[src/rtl/sram_stream_pkg.sv]
// Shared types and helpers for the SRAM streaming bus masters.
package sram_stream_pkg;

   // Controller state, one-hot so each state decodes from a single bit.
   typedef enum logic [2:0] {
      IDLE = 3'b001,
      REQ  = 3'b010,
      WAIT = 3'b100
   } state_t;

   // Number of bytes carried by one bus word.
   function automatic int bytes_per_word(input int data_width);
      return data_width / 8;
   endfunction

endpackage

[src/rtl/sram_stream_reader_sync_fifo.sv]
// Synchronous FIFO with registered storage and a flush input.
// The head entry is read straight from storage, so a pushed word becomes
// visible the cycle after the push (no fall-through path from din).
module sync_fifo #(
   parameter int DATA_WIDTH = 32,
   parameter int DEPTH      = 8
) (
   input  logic                    clk,
   input  logic                    n_rst,
   input  logic                    push,
   input  logic                    pop,
   input  logic                    flush,
   input  logic [DATA_WIDTH-1:0]   din,
   output logic [DATA_WIDTH-1:0]   dout,
   output logic                    empty,
   output logic                    full,
   output logic [$clog2(DEPTH):0]  level
);

   localparam int PTR_W = $clog2(DEPTH);

   logic [DATA_WIDTH-1:0] mem_q [DEPTH];
   logic [PTR_W-1:0]      wr_ptr_q;
   logic [PTR_W-1:0]      rd_ptr_q;
   logic [PTR_W:0]        count_q;
   logic                  push_ok;
   logic                  pop_ok;

   // Flush takes priority; full/empty guard against overflow and underflow.
   assign push_ok = push && !full && !flush;
   assign pop_ok  = pop && !empty && !flush;

   assign empty = (count_q == '0);
   assign full  = (count_q == (PTR_W+1)'(DEPTH));
   assign level = count_q;
   // Empty FIFO presents zero rather than stale storage.
   assign dout  = empty ? '0 : mem_q[rd_ptr_q];

   // Storage write; contents need no reset because dout is masked when empty.
   always_ff @(posedge clk) begin
      if (push_ok) begin
         mem_q[wr_ptr_q] <= din;
      end
   end

   // Pointer and occupancy tracking; pointers wrap naturally (DEPTH is 2^n).
   always_ff @(posedge clk or negedge n_rst) begin
      if (!n_rst) begin
         wr_ptr_q <= '0;
         rd_ptr_q <= '0;
         count_q  <= '0;
      end else if (flush) begin
         wr_ptr_q <= '0;
         rd_ptr_q <= '0;
         count_q  <= '0;
      end else begin
         if (push_ok) wr_ptr_q <= wr_ptr_q + PTR_W'(1);
         if (pop_ok)  rd_ptr_q <= rd_ptr_q + PTR_W'(1);
         case ({push_ok, pop_ok})
            2'b10:   count_q <= count_q + (PTR_W+1)'(1);
            2'b01:   count_q <= count_q - (PTR_W+1)'(1);
            default: count_q <= count_q;
         endcase
      end
   end

endmodule

[src/rtl/sram_stream_reader.sv]
// Bus master that reads a linear block of words, one request at a time,
// into a small FIFO presented as a valid/ready stream. A request is only
// issued while the FIFO has a free slot, so the FIFO cannot overflow.
module sram_stream_reader
   import sram_stream_pkg::*;
#(
   parameter int                    DATA_WIDTH = 32,
   parameter int                    ADDR_WIDTH = 32,
   parameter logic [ADDR_WIDTH-1:0] BASE_ADDR  = 32'h80000000,
   parameter int                    NUM_WORDS  = 1024,
   parameter int                    FIFO_DEPTH = 8
) (
   input  logic                          clk,
   input  logic                          n_rst,
   input  logic                          i_start,
   input  logic                          i_loop,
   input  logic                          i_abort,
   output logic                          o_busy,
   output logic                          o_done,
   output logic                          o_bus_en,
   output logic                          o_bus_rnw,
   output logic [ADDR_WIDTH-1:0]         o_bus_addr,
   input  logic                          i_bus_data_valid,
   input  logic [DATA_WIDTH-1:0]         i_bus_data,
   output logic                          o_valid,
   output logic [DATA_WIDTH-1:0]         o_data,
   input  logic                          i_ready,
   output logic [$clog2(FIFO_DEPTH):0]   o_level
);

   localparam int                    BPW        = bytes_per_word(DATA_WIDTH);
   localparam int                    CNT_W      = $clog2(NUM_WORDS + 1);
   localparam logic [ADDR_WIDTH-1:0] ALIGN_MASK = ~(ADDR_WIDTH'(BPW - 1));

   state_t                state_q, state_d;
   logic [ADDR_WIDTH-1:0] addr_q, addr_d;
   logic [CNT_W-1:0]      remaining_q, remaining_d;
   logic                  abort_q, abort_d;
   logic                  bus_en_q, bus_en_d;
   logic [ADDR_WIDTH-1:0] bus_addr_q, bus_addr_d;
   logic                  done_q, done_d;
   logic                  fifo_push;
   logic                  fifo_empty;
   logic                  fifo_full;

   // Next-state logic: one outstanding read, credit-gated on a free FIFO slot.
   always_comb begin
      state_d     = state_q;
      addr_d      = addr_q;
      remaining_d = remaining_q;
      abort_d     = abort_q;
      bus_en_d    = 1'b0;
      bus_addr_d  = bus_addr_q;
      done_d      = 1'b0;
      fifo_push   = 1'b0;
      case (state_q)
         IDLE: begin
            abort_d = 1'b0;
            if (i_start && !i_abort) begin
               addr_d      = BASE_ADDR;
               remaining_d = CNT_W'(NUM_WORDS);
               state_d     = REQ;
            end
         end
         REQ: begin
            if (i_abort) begin
               state_d = IDLE;
            end else if (!fifo_full) begin
               bus_en_d   = 1'b1;
               bus_addr_d = addr_q & ALIGN_MASK;
               state_d    = WAIT;
            end
         end
         WAIT: begin
            if (i_abort) abort_d = 1'b1;
            if (i_bus_data_valid) begin
               if (abort_q || i_abort) begin
                  // The in-flight word belongs to a cancelled pass: drop it.
                  abort_d = 1'b0;
                  state_d = IDLE;
               end else begin
                  fifo_push   = 1'b1;
                  addr_d      = addr_q + ADDR_WIDTH'(BPW);
                  remaining_d = remaining_q - CNT_W'(1);
                  if (remaining_q == CNT_W'(1)) begin
                     if (i_loop) begin
                        addr_d      = BASE_ADDR;
                        remaining_d = CNT_W'(NUM_WORDS);
                        state_d     = REQ;
                     end else begin
                        done_d  = 1'b1;
                        state_d = IDLE;
                     end
                  end else begin
                     state_d = REQ;
                  end
               end
            end
         end
         default: state_d = IDLE;
      endcase
   end

   // State and output registers.
   always_ff @(posedge clk or negedge n_rst) begin
      if (!n_rst) begin
         state_q     <= IDLE;
         addr_q      <= '0;
         remaining_q <= '0;
         abort_q     <= 1'b0;
         bus_en_q    <= 1'b0;
         bus_addr_q  <= BASE_ADDR;
         done_q      <= 1'b0;
      end else begin
         state_q     <= state_d;
         addr_q      <= addr_d;
         remaining_q <= remaining_d;
         abort_q     <= abort_d;
         bus_en_q    <= bus_en_d;
         bus_addr_q  <= bus_addr_d;
         done_q      <= done_d;
      end
   end

   sync_fifo #(
      .DATA_WIDTH (DATA_WIDTH),
      .DEPTH      (FIFO_DEPTH)
   ) u_fifo (
      .clk   (clk),
      .n_rst (n_rst),
      .push  (fifo_push),
      .pop   (i_ready),
      .flush (i_abort),
      .din   (i_bus_data),
      .dout  (o_data),
      .empty (fifo_empty),
      .full  (fifo_full),
      .level (o_level)
   );

   assign o_busy     = (state_q != IDLE);
   assign o_done     = done_q;
   assign o_bus_en   = bus_en_q;
   assign o_bus_rnw  = 1'b1;
   assign o_bus_addr = bus_addr_q;
   assign o_valid    = !fifo_empty;

endmodule

[config.mk]
export PLATFORM = asap7
export DESIGN_NAME = sram_stream_reader
export DESIGN_NICKNAME = d
export VERILOG_FILES = /design/src/rtl/sram_stream_pkg.sv /design/src/rtl/sram_stream_reader_sync_fifo.sv /design/src/rtl/sram_stream_reader.sv
export SDC_FILE = /design/constraint.sdc
export NUM_CORES = 1
export LEC_CHECK = 0
export BUFFER_PORTS_ARGS = -buffer_cell BUFx2_ASAP7_75t_R
export CORE_ASPECT_RATIO = 1.25
export CORE_MARGIN = 1.2
export CORE_UTILIZATION = 56
export CORNER = BC
export CTS_CLUSTER_DIAMETER = 50
export DETAILED_ROUTE_END_ITERATION = 8
export HOLD_SLACK_MARGIN = 12.0
export PLACE_DENSITY = 0.76
export SLEW_MARGIN = 25
export SYNTH_ARGS = -nofsm -noshare
export SYNTH_HDL_FRONTEND = slang
export SYNTH_SLANG_ARGS = --single-unit
[constraint.sdc]
# times in ps, capacitances in fF
create_clock -name clk -period 345 [get_ports clk]
set_input_delay 17.25 -clock clk [delete_from_list [all_inputs] [get_ports clk]]
set_output_delay 17.25 -clock clk [all_outputs]
set_load 1 [all_outputs]
=== Word-level counts from Yosys, hierarchy flattened ===
Memory sizes are Yosys's and may differ from the RTL's.
Cells that the tools add are included.

* Register bits after elaboration: 89
* RAM bits: 256
* Input port bits: 39
* Output and inout bits: 73
* Logic and storage cells: 92
* Memories kept: 1

{| class="wikitable"
|+ Memories
! memory !! depth !! bits a word !! rd ports !! clocked after memory_dff !! wr ports !! RTL line !! text
|-
| u_fifo.mem_q || 8 || 32 || 1 || 0 || 1 || sram_stream_reader_sync_fifo.sv:22 || <nowiki>logic [DATA_WIDTH-1:0] mem_q [DEPTH];</nowiki>
|}

* $add $sub $neg: 6
* Equality and inequality tests: 12
* Muxes and demuxes: 44
* Bitwise operators: 2
* Reductions and logical operators: 17

{| class="wikitable"
|+ Operator list
! operator !! number
|-
| 32-bit two-way mux || 6
|-
| 32-bit one-hot mux with 2 select lines || 1
|-
| 11-bit two-way mux || 5
|-
| 32-bit by 3-bit adder with 32-bit output (second input constant) || 1
|-
| 3-bit two-way mux || 10
|-
| 11-bit one-hot mux with 2 select lines || 1
|-
| 1-bit two-way mux || 16
|-
| 11-bit by 1-bit equality test with 1-bit output (second input constant) || 1
|-
| 11-bit by 1-bit subtractor with 11-bit output (second input constant) || 1
|-
| 3-bit one-hot mux with 3 select lines || 1
|-
| 4-bit one-hot mux with 2 select lines || 1
|-
| 3-bit by 1-bit adder with 3-bit output (second input constant) || 2
|-
| 2-bit inequality test (second input constant) || 3
|-
| 3-bit AND reduction || 2
|-
| 2-bit nonzero test || 3
|-
| 1-bit logical AND || 5
|-
| 4-bit by 1-bit adder with 4-bit output (second input constant) || 1
|-
| 4-bit equality test (second input constant) || 1
|-
| 4-bit zero test || 1
|-
| 4-bit two-way mux || 1
|-
| 4-bit AND reduction || 1
|-
| 4-bit by 1-bit subtractor with 4-bit output (second input constant) || 1
|-
| 3-bit by 1-bit equality test with 1-bit output (second input constant) || 1
|-
| 3-bit by 2-bit equality test with 1-bit output (second input constant) || 1
|-
| other kinds (11) || 14
|}

=== Longest topological paths before layout ===
Gate-level depths: netlist of the first run.

* Depth after elaboration: 9
* Gate-level depth with buffers: 10
* Depth with buffers taken out: 10

=== Hierarchy ===
From an unflattened synthesis of the first run, not the netlist that was laid out.

* Cells, all modules: 2091
* Area total of the unflattened synthesis: 260.967 sq um

{| class="wikitable"
|+ Modules (own cells, without submodules)
! module !! times used !! cells an instance !! area an instance (sq um) !! sequential area each (sq um)
|-
| sync_fifo || 1 || 1626 || 196.947 || 78.440
|-
| sram_stream_reader || 1 || 465 || 64.021 || 29.189
|}

=== Worst setup path after synthesis of the first run ===
OpenSTA, ideal clock, no wires.

* Path kind: register to register
* From: reg addr_q[3]
* To: reg addr_q[29]
* Data arrival time: 240.8 ps
* Data required time: 330.3 ps
* Slack: 89.6 ps
* Stages on the path, launching flop included: 11
* Path buffers: 4
* Cells stage by stage: DFFASRHQNx1 > BUFx6f > OR4x1 > BUFx6f > OR4x1 > BUFx6f > OR4x1 > BUFx6f > OR4x1 > OAI21x1 > OA21x2

* Word-level cells in the longest chain between the ends: 6

{| class="wikitable"
|+ Ends and longest elaborated chain
! item !! RTL line !! text
|-
| start: declaration || sram_stream_reader.sv:36 || <nowiki>logic [ADDR_WIDTH-1:0] addr_q, addr_d;</nowiki>
|-
| start signal: assignment || sram_stream_reader.sv:116 || <nowiki>addr_q <= addr_d;</nowiki>
|-
| 32-bit by 3-bit adder with 32-bit output (*) || sram_stream_reader.sv:83 || <nowiki>addr_d = addr_q + ADDR_WIDTH'(BPW);</nowiki>
|-
| 32-bit two-way mux || sram_stream_reader.sv:86 || <nowiki>if (i_loop) begin</nowiki>
|-
| 32-bit two-way mux (*) || sram_stream_reader.sv:85 || <nowiki>if (remaining_q == CNT_W'(1)) begin</nowiki>
|-
| 32-bit two-way mux (*) || sram_stream_reader.sv:77 || <nowiki>if (abort_q || i_abort) begin</nowiki>
|-
| 32-bit two-way mux (*) || sram_stream_reader.sv:76 || <nowiki>if (i_bus_data_valid) begin</nowiki>
|-
| 32-bit one-hot mux with 2 select lines (*) || sram_stream_reader.sv:56 || <nowiki>case (state_q)</nowiki>
|}

Mark *: on every way between the ends. The rest lies on a longest branch, timed or not. The select of a mux whose other input is x is not followed.
A chain may end at the register's enable or synchronous reset.

=== Final worst setup path of the first run ===
* From: reg u_fifo.rd_ptr_q[0]
* To: out o_data[17]

* Word-level cells in the longest chain between the ends: 2

{| class="wikitable"
|+ Ends and longest elaborated chain
! item !! RTL line !! text
|-
| start: declaration || sram_stream_reader_sync_fifo.sv:24 || <nowiki>logic [PTR_W-1:0] rd_ptr_q;</nowiki>
|-
| start signal: assignment || sram_stream_reader_sync_fifo.sv:58 || <nowiki>if (pop_ok) rd_ptr_q <= rd_ptr_q + PTR_W'(1);</nowiki>
|-
| memory read 8 x 32 bit || - ||
|-
| 32-bit two-way mux || sram_stream_reader_sync_fifo.sv:37 || <nowiki>assign dout = empty ? '0 : mem_q[rd_ptr_q];</nowiki>
|-
| end: declaration || sram_stream_reader.sv:26 || <nowiki>output logic [DATA_WIDTH-1:0] o_data,</nowiki>
|}

Every way passes these cells.

==> results of run 1 <==
-- cells by family (layout without fill, tap and decap cells) --
| logic type | after synthesis | after routing | share of synthesized area |
|---|---|---|---|
| XOR/XNOR | 15 | 15 | 0.0102 |
| adder cells (fa/ha/maj) | 1 | 1 | 0.000862 |
| other | 2 | 90 | 0.000370 |
| AND/OR/NAND/NOR | 649 | 649 | 0.244 |
| buffers and inverters | 333 | 550 | 0.0805 |
| AO/OA/AOI/OAI | 491 | 491 | 0.209 |
| flip-flops | 343 | 343 | 0.455 |
-- registers in the layout, indices dropped and copies added, names as in the netlist, 3 cells and up --
register,flops
addr_q,30
o_bus_addr,30
remaining_q,11
state_q,3
u_fifo.level,4
u_fifo.mem_q,256
u_fifo.rd_ptr_q,3
u_fifo.wr_ptr_q,3
-- worst paths after layout --
check                           cells past startpoint               start             to  slack, ps
worst max-delay path                                6  u_fifo.rd_ptr_q[0]     o_data[17]         20
worst min-delay path                                6             i_start     state_q[0]         17
worst max register to register                      6           addr_q[3]     addr_q[31]         45
worst min register to register                      1          addr_q[17]     addr_q[17]         45
max in group asynchronous                           5               n_rst     state_q[0]        255
min in group asynchronous                           5               n_rst  o_bus_addr[6]         17
-- area by class of cell --
class                           instances  share of cell area
Clock inverter                         10             0.00452
Sequential cell                       343               0.402
Timing Repair Buffer                  322              0.0932
Tap cell                              168              0.0183
Multi-Input combinational cell       1156               0.411
Tie cell                               90              0.0147
Clock buffer                           22              0.0245
Inverter                              196              0.0320
-- per-stage QoR --
stage               hold WS [ps]  power [mW]  cell area (sq um)  cells  utilization
floorplan                  -8.54        3.31                241   1922            -
global placement            37.5        3.71                247   2092        0.594
detailed placement          36.9        3.72                247   2092        0.594
CTS                         14.5        4.87                268   2307        0.645
global route                15.9        4.99                268   2307        0.645
finish                      16.6        4.85                268   2307        0.645
-- power by group through the flow --
stage | registers [mW] | clock network (mW) | logic, mW
after floorplan | 1.86 | 0 | 1.45
after global placement | 1.88 | 0 | 1.83
after detailed placement | 1.89 | 0 | 1.83
after CTS | 1.84 | 1.13 | 1.90
after global routing | 1.85 | 1.16 | 1.98
final | 1.84 | 1.12 | 1.89
-- worst reg2reg max path, delay by kind of cell (launching register included) --
kind,cells,stage delay (ps)
flops,1,60
simple gates,4,190
compound gates,2,35
-- layer usage --
layer	up-vias	wire, microns	global-route usage	share of wire
M4	93	353	0.0158	0.078
M1	6542	-	-	-
M6	0	0	0	0
M3	768	2390	0.228	0.53
M2	8848	1690	0.233	0.37
M7	-	0	0	0
M5	0	93	0.0173	0.021
-- cell usage after synthesis, types with 5 or more instances --
cell           n
AND2x2        18
AND3x1        56
AND4x1        13
AND5x1         5
AO21x1       211
AOI21x1        9
BUFx2        123
BUFx3          9
BUFx6f         5
DFFASRHQNx1   87
DFFHQNx1     256
INVx1        196
NAND2x1      234
NOR2x1       201
OA211x2      131
OA21x2       115
OAI21x1       17
OR2x2         12
OR3x1         83
OR4x1         18
OR5x1          5
XNOR2x2       10
XOR2x2         5
==> qor.yml, run 1 <==
status: "complete, no violations"
fill_cells: 2166
start_util: 0.570
ios: 112
vias_per_cell: 7.04
period_needed_ps: 325
core.rowCount: 84
hold_class: "primary input to flip-flop"
min_period_over_period: 0.941
relSlewSlack: 0.520
fin_skew_ps: 8.14
grt_pass1_wl_microns: 7350
ir_drop_mv: 6.93
numPortBuffers: 108
gp_congestion: 0.537
cts.sinks: 343
cts_resized: 0
p_int_mw: 3.22
most-common-layout-cells: "BUFx2 (291), DFFHQNx1 (256), NAND2x1 (234), AO21x1 (211), NOR2x1 (201)"
num_vias: 16300
crit_path_top_delay_cell: "DFFASRHQNx1"
overflow: 0
fp.dieW_microns: 20.8
cts_tree: "done"
synth_cell_types: 33
max_stage_delay_ps: 69
core_area_sq_um: 415
multiInputGateArea_sq_um: 110
drv_slew: 0
grt_pass1_vias: 15100
ys_seq_elements: 343
post_drt_wl_per_cell_microns: 1.96
critPathLaunchType: "flip-flop"
drc: 0
clockBufferDepth: 3
setup_viol: 0
worstMarginPinSlew_ps: 154
synth_largest_area_cell: "DFFHQNx1"
synth_top_area_share: 0.315
netlist_top_cells_area: "DFFHQNx1 (32%), DFFASRHQNx1 (14%), NAND2x1 (8.6%)"
wirelength_microns: 4520
clockPowerShare: 0.230
worstPathMaxFanout: 70
share_seq_of_total_power: 0.379
syn_area_sq_um: 237
fin_nets: 2168
fmax_ghz: 3.08
switching_share: 0.335
critical_path_class: "flip-flop to primary output"
comb_power_share: 0.390
crit_chain: "BUFx6f, NAND2x1, OA211x2, OR3x1, AND3x1, BUFx2"
leakage_nw: 171
hold_buffers: 183
die_area_sq_um: 528
firstDrtPassIters: 4
clk_pin_slew_worst_paths_ps: 18
grt_max_degree: 73
finalSetupTns_ps: 0
clock_latency_ps: 68
power_density_mw_per_mm2: 18100
synth_area_per_cell_sq_um: 0.129
crit_buf_inv: 2
die_y_microns: 25.4
p_sw_mw: 1.62
postCtsSetupRepairBufs: 0
yosys_most_used_dff: "DFFHQNx1"
place_ws_ps: 49.7
h-tree-depth: 1
cts_buffers: 19
cts-root-buf: "BUFx8"
grt_use_total: 0.103
final_antenna_net_count: 0
areaGrowthSynthToFinish_pct: 13.2
fin_ws_ps: 20.4
register_area_sq_um: 108
crit_path_end_kind: "primary output"
drive_above_1_share: 0.306
crit_required_ps: 328
rsz0062_at_grt: "no"
layout_commonest_cell: "BUFx2"
drt_iter0_drc: 390
diodes: 0
yosysSeqAreaShare: 0.455
postSynth.asyncResetShare: 0.254
worst_path_dominant_cell_family: "flip-flops"
cp_data_arrival_time_ps: 307
hold_viol_final: 0
cap_violations: 0
hpwl_microns: 2790
syn-instance-count: 1834
yosysWarnings: 1
No activity file was read; power rests on OpenSTA's default activity.
==> run 2: changes to the inputs <==
CORE_UTILIZATION = 30   (was 56)
GPL_ROUTABILITY_DRIVEN = 0   (was not set)
PLACE_DENSITY = not set   (was 0.76)
==> qor.yml, run 2 (synthesis results as in run 1) <==
status: "complete, no violations"
p_int_mw: 3.30
ios: 112
reg2regPathDepth: 6
areaGrowthSynthToFinish_pct: 15.1
drt_iter0_drc: 315
crit_chain: "AND4x1, INVx1, BUFx3, AND3x1, BUFx2"
leakage_nw: 175
clockBufferDepth: 3
p_sw_mw: 1.64
firstDrtPassIters: 4
top_register: "u_fifo.mem_q"
layout_commonest_cell: "BUFx2"
hold_depth: 6
cts_tree: "done"
most-common-layout-cells: "BUFx2 (301), DFFHQNx1 (256), NAND2x1 (234), AO21x1 (211), NOR2x1 (201)"
drive_above_1_share: 0.315
largest_reg_flops: 256
wl_m4_microns: 313
fin_nets: 2191
rsz0062_at_grt: "no"
switching_share: 0.333
clk_pin_slew_worst_paths_ps: 17
setup.reg_to_reg.worst_slack_ps: 45
ir_drop_mv: 6.16
start_util: 0.304
core_area_sq_um: 778
hpwl_microns: 3250
cts_resized: 0
grt_pass1_wl_microns: 7910
fmax_ghz: 3.22
fill_cells: 3586
hp-start: "i_bus_data[6]"
h-tree-depth: 1
post_drt_wl_per_cell_microns: 2.10
hold_viol_final: 0
critical_path_class: "flip-flop to primary output"
numPortBuffers: 108
hold_class: "primary input to flip-flop"
fp.dieW_microns: 27.5
clock_latency_ps: 70
cts_buffers: 20
cap_violations: 0
cts-root-buf: "BUFx8"
grt_max_degree: 75
drc: 0
period_needed_ps: 310
worstPathMaxFanout: 19
max_stage_delay_ps: 56
die_area_sq_um: 931
timing.hold.ws_ps: 17.1
wirelength_microns: 5020
cts.sinks: 343
vias_per_cell: 6.88
relSlewSlack: 0.408
clockPowerShare: 0.242
worstReg2RegEnd: "addr_q[31]"
die_y_microns: 33.8
worstMarginPinSlew_ps: 189
critPathLaunchType: "flip-flop"
wl_m3_microns: 2570
finalSetupTns_ps: 0
crit_path_top_delay_cell: "DFFASRHQNx1"
comb_power_share: 0.386
diodes: 0
crit_required_ps: 328
crit_path_end_kind: "primary output"
cp_data_arrival_time_ps: 293
fin_skew_ps: 7.69
core.rowCount: 115
hold_path_end: "u_fifo.mem_q[2][6]"
grt_use_total: 0.0633
final_antenna_net_count: 0
min_period_over_period: 0.900
drv_slew: 0
worstReg2RegStart: "addr_q[3]"
grt_pass1_vias: 15400
share_seq_of_total_power: 0.372
overflow: 0
num_vias: 16500
power_density_mw_per_mm2: 18100
m2Wirelength_microns: 2060
setup_viol: 0
-- run 2: changes by cell type in the layout (fill, tap and decap cells not counted) --
cell          change
BUFx3            +11
BUFx2            +10
BUFx4f            +3
BUFx6f            +3
BUFx16f           +2
CKINVDCx5p33      +1
CKINVDCx8         -1
INVx11            -1
INVx3             -1
INVx4             -1
INVx5             -1
INVx6             +1
-- run 2: repair_timing --
action	in CTS	in global routing
setup buffers	0	0
endpoints found under the hold margin	329	0
hold buffers	191	0
-- run 2: layer usage --
metal	share of wire	track usage
M7	0	0
M2	0.41	0.146
M6	0	0
M5	0.017	0.00925
M3	0.51	0.139
M4	0.062	0.0114
-- run 2: power groups by stage --
| stage | logic (mW) | clock network (mW) | registers, mW |
|---|---|---|---|
| 2_1_floorplan | 1.45 | 0 | 1.86 |
| 3_3_place_gp | 1.87 | 0 | 1.89 |
| 3_5_place_dp | 1.88 | 0 | 1.89 |
| 4_1_cts | 1.94 | 1.22 | 1.84 |
| 5_1_grt | 2.01 | 1.26 | 1.85 |
| 6_report | 1.91 | 1.20 | 1.84 |
-- run 2: per-stage QoR --
| step | utilization | area, sq um | setup slack [ps] | cells | power, mW |
|---|---|---|---|---|---|
| after global routing | 0.350 | 272 | 17.5 | 2395 | 5.12 |
| after floorplan | - | 241 | 89.6 | 1922 | 3.31 |
| final | 0.350 | 272 | 34.6 | 2395 | 4.94 |
| after CTS | 0.350 | 272 | 28.2 | 2395 | 4.99 |
| after global placement | 0.321 | 250 | 56.5 | 2168 | 3.76 |
| after detailed placement | 0.321 | 250 | 50.4 | 2168 | 3.77 |
-- run 2: worst max-delay path by stage --
| stage | to | cells past startpoint | start | slack (ps) |
|---|---|---|---|---|
| global placement | addr_q[31] | 6 | addr_q[3] | 57 |
| CTS | o_data[17] | 5 | u_fifo.level[2] | 28 |
| finish | o_data[14] | 5 | u_fifo.level[2] | 35 |
| floorplan | addr_q[29] | 10 | addr_q[3] | 90 |
| detailed placement | addr_q[31] | 6 | addr_q[3] | 50 |
| global route | o_data[17] | 5 | u_fifo.level[2] | 18 |
-- run 2: critical path, delay by kind of cell, from the launching register on --
kind | cells | cell delay (ps)
buf+inv | 3 | 104
flops | 1 | 56
simple gates | 2 | 54
-- run 2: cell type report --
type	instances	area (sq um)	area share
timing repair buffer	344	27.0	0.0989
clock inverter	7	0.875	0.00321
sequential	343	108	0.395
tap	230	6.71	0.0246
inverter	196	8.57	0.0315
multi-input combinational	1156	110	0.404
tie	90	3.94	0.0144
clock buffer	29	7.70	0.0283
==> run 3: changes to the inputs <==
MAX_ROUTING_LAYER = M5   (was not set)
==> qor.yml, run 3 (synthesis results as in run 1) <==
worstReg2RegStart: "state_q[2]"
p_int_mw: 3.31
worstMarginPinSlew_ps: 175
cts_resized: 0
crit_cells: 6
hold_depth: 6
ir_drop_mv: 7.42
grt_pass1_wl_microns: 7820
max_stage_delay_ps: 82
p_sw_mw: 1.65
worstReg2RegEnd: "u_fifo.mem_q[0][0]"
grt_pass1_vias: 15200
overflow: 0
fin_skew_ps: 9.72
firstDrtPassIters: 4
rsz0062_at_grt: "no"
hold_path_end: "u_fifo.mem_q[0][4]"
cts_tree: "done"
critPathLaunchType: "flip-flop"
post_drt_wl_per_cell_microns: 2.09
hold_class: "primary input to flip-flop"
top_register: "u_fifo.mem_q"
cts_buffers: 20
place_inst: 2169
crit_required_ps: 328
die_y_microns: 33.8
h-tree-depth: 1
status: "complete, no violations"
routed.top_layer: "M5"
start_util: 0.304
wl_m3_microns: 2470
switching_share: 0.333
ios: 112
vias_per_cell: 6.86
design_area_sq_um: 273
worstPathMaxFanout: 56
cp_data_arrival_time_ps: 300
largest_reg_flops: 256
cap_violations: 0
cts.sinks: 343
min_period_over_period: 0.920
hold_viol_final: 0
period_needed_ps: 317
share_seq_of_total_power: 0.372
power_density_mw_per_mm2: 18100
timing.hold.ws_ps: 16.2
crit_path_end_kind: "primary output"
numPortBuffers: 108
postCtsSetupRepairBufs: 0
fp.dieW_microns: 27.5
drt_iter0_drc: 441
most-common-layout-cells: "BUFx2 (304), DFFHQNx1 (256), NAND2x1 (234), AO21x1 (211), NOR2x1 (201)"
relSlewSlack: 0.453
wirelength_microns: 5010
fin_nets: 2193
hp-start: "i_bus_data[4]"
fmax_ghz: 3.15
core_area_sq_um: 778
setup.reg_to_reg.worst_slack_ps: 47
core.rowCount: 115
finalSetupTns_ps: 0
reg2regPathDepth: 8
worst_path_dominant_cell_family: "flip-flops"
areaGrowthSynthToFinish_pct: 15.4
cts-root-buf: "BUFx8"
clock_latency_ps: 71
hpwl_microns: 3220
crit_buf_inv: 2
crit_path_top_delay_cell: "DFFASRHQNx1"
diodes: 0
grt_use_total: 0.0819
clk_pin_slew_worst_paths_ps: 19
crit_chain: "BUFx24, NAND2x1, OA211x2, OR3x1, AND3x1, BUFx2"
hold_buffers: 192
num_vias: 16400
drc: 0
layout_commonest_cell: "BUFx2"
leakage_nw: 175
wl_m4_microns: 329
fin_ws_ps: 27.6
setup_viol: 0
stdcell_count: 2397
critical_path_class: "flip-flop to primary output"
drive_above_1_share: 0.315
clockPowerShare: 0.238
grt_max_degree: 57
m2Wirelength_microns: 2100
place_area_sq_um: 250
die_area_sq_um: 931
drv_slew: 0
clockBufferDepth: 3
final_antenna_net_count: 0
place_ws_ps: 52.7
comb_power_share: 0.390
[run 3: power by group through the flow]
stage	Sequential, mW	Clock, mW	Combinational [mW]
4_1_cts	1.85	1.20	1.96
2_1_floorplan	1.86	0	1.45
5_1_grt	1.85	1.25	2.04
3_5_place_dp	1.89	0	1.90
6_report	1.84	1.18	1.93
3_3_place_gp	1.89	0	1.89
[run 3: cell type report]
cell class / count / area, sq um
clock buffer: 29 / 7.49
timing repair buffer: 346 / 27.4
tie: 90 / 3.94
clock inverter: 7 / 1.28
multi-input combinational: 1156 / 110
inverter: 196 / 8.57
fill: 3574 / 505
tap: 230 / 6.71
sequential: 343 / 108
[run 3: worst max-delay path by stage]
stage	from	slack, ps	to
2_1_floorplan	addr_q[3]	90	addr_q[29]
3_3_place_gp	addr_q[3]	57	addr_q[31]
3_5_place_dp	addr_q[3]	53	addr_q[31]
4_1_cts	u_fifo.level[2]	28	o_data[17]
5_1_grt	u_fifo.rd_ptr_q[0]	17	o_data[3]
6_report	u_fifo.rd_ptr_q[0]	28	o_data[3]
[run 3: worst register-to-register path, stage delays in order, from the launching register on]
cell and delay (ps):
DFFASRHQNx1 51, INVx1 21, AND4x1 43, AND3x1 36, AND4x2 50, BUFx6f 28, NOR2x1 29, AO21x1 17
BUFx2 13
[run 3: metal layers]
metal,global-route usage,vias to the layer above
M7,-,-
M6,-,0
M5,0.0102,0
M4,0.0121,69
M3,0.132,628
M2,0.151,9152
M1,-,6595
[run 3: through the flow]
step,power (mW),util
2_1_floorplan,3.31,-
3_3_place_gp,3.78,0.322
3_5_place_dp,3.79,0.322
4_1_cts,5.01,0.351
5_1_grt,5.14,0.351
6_report,4.96,0.351
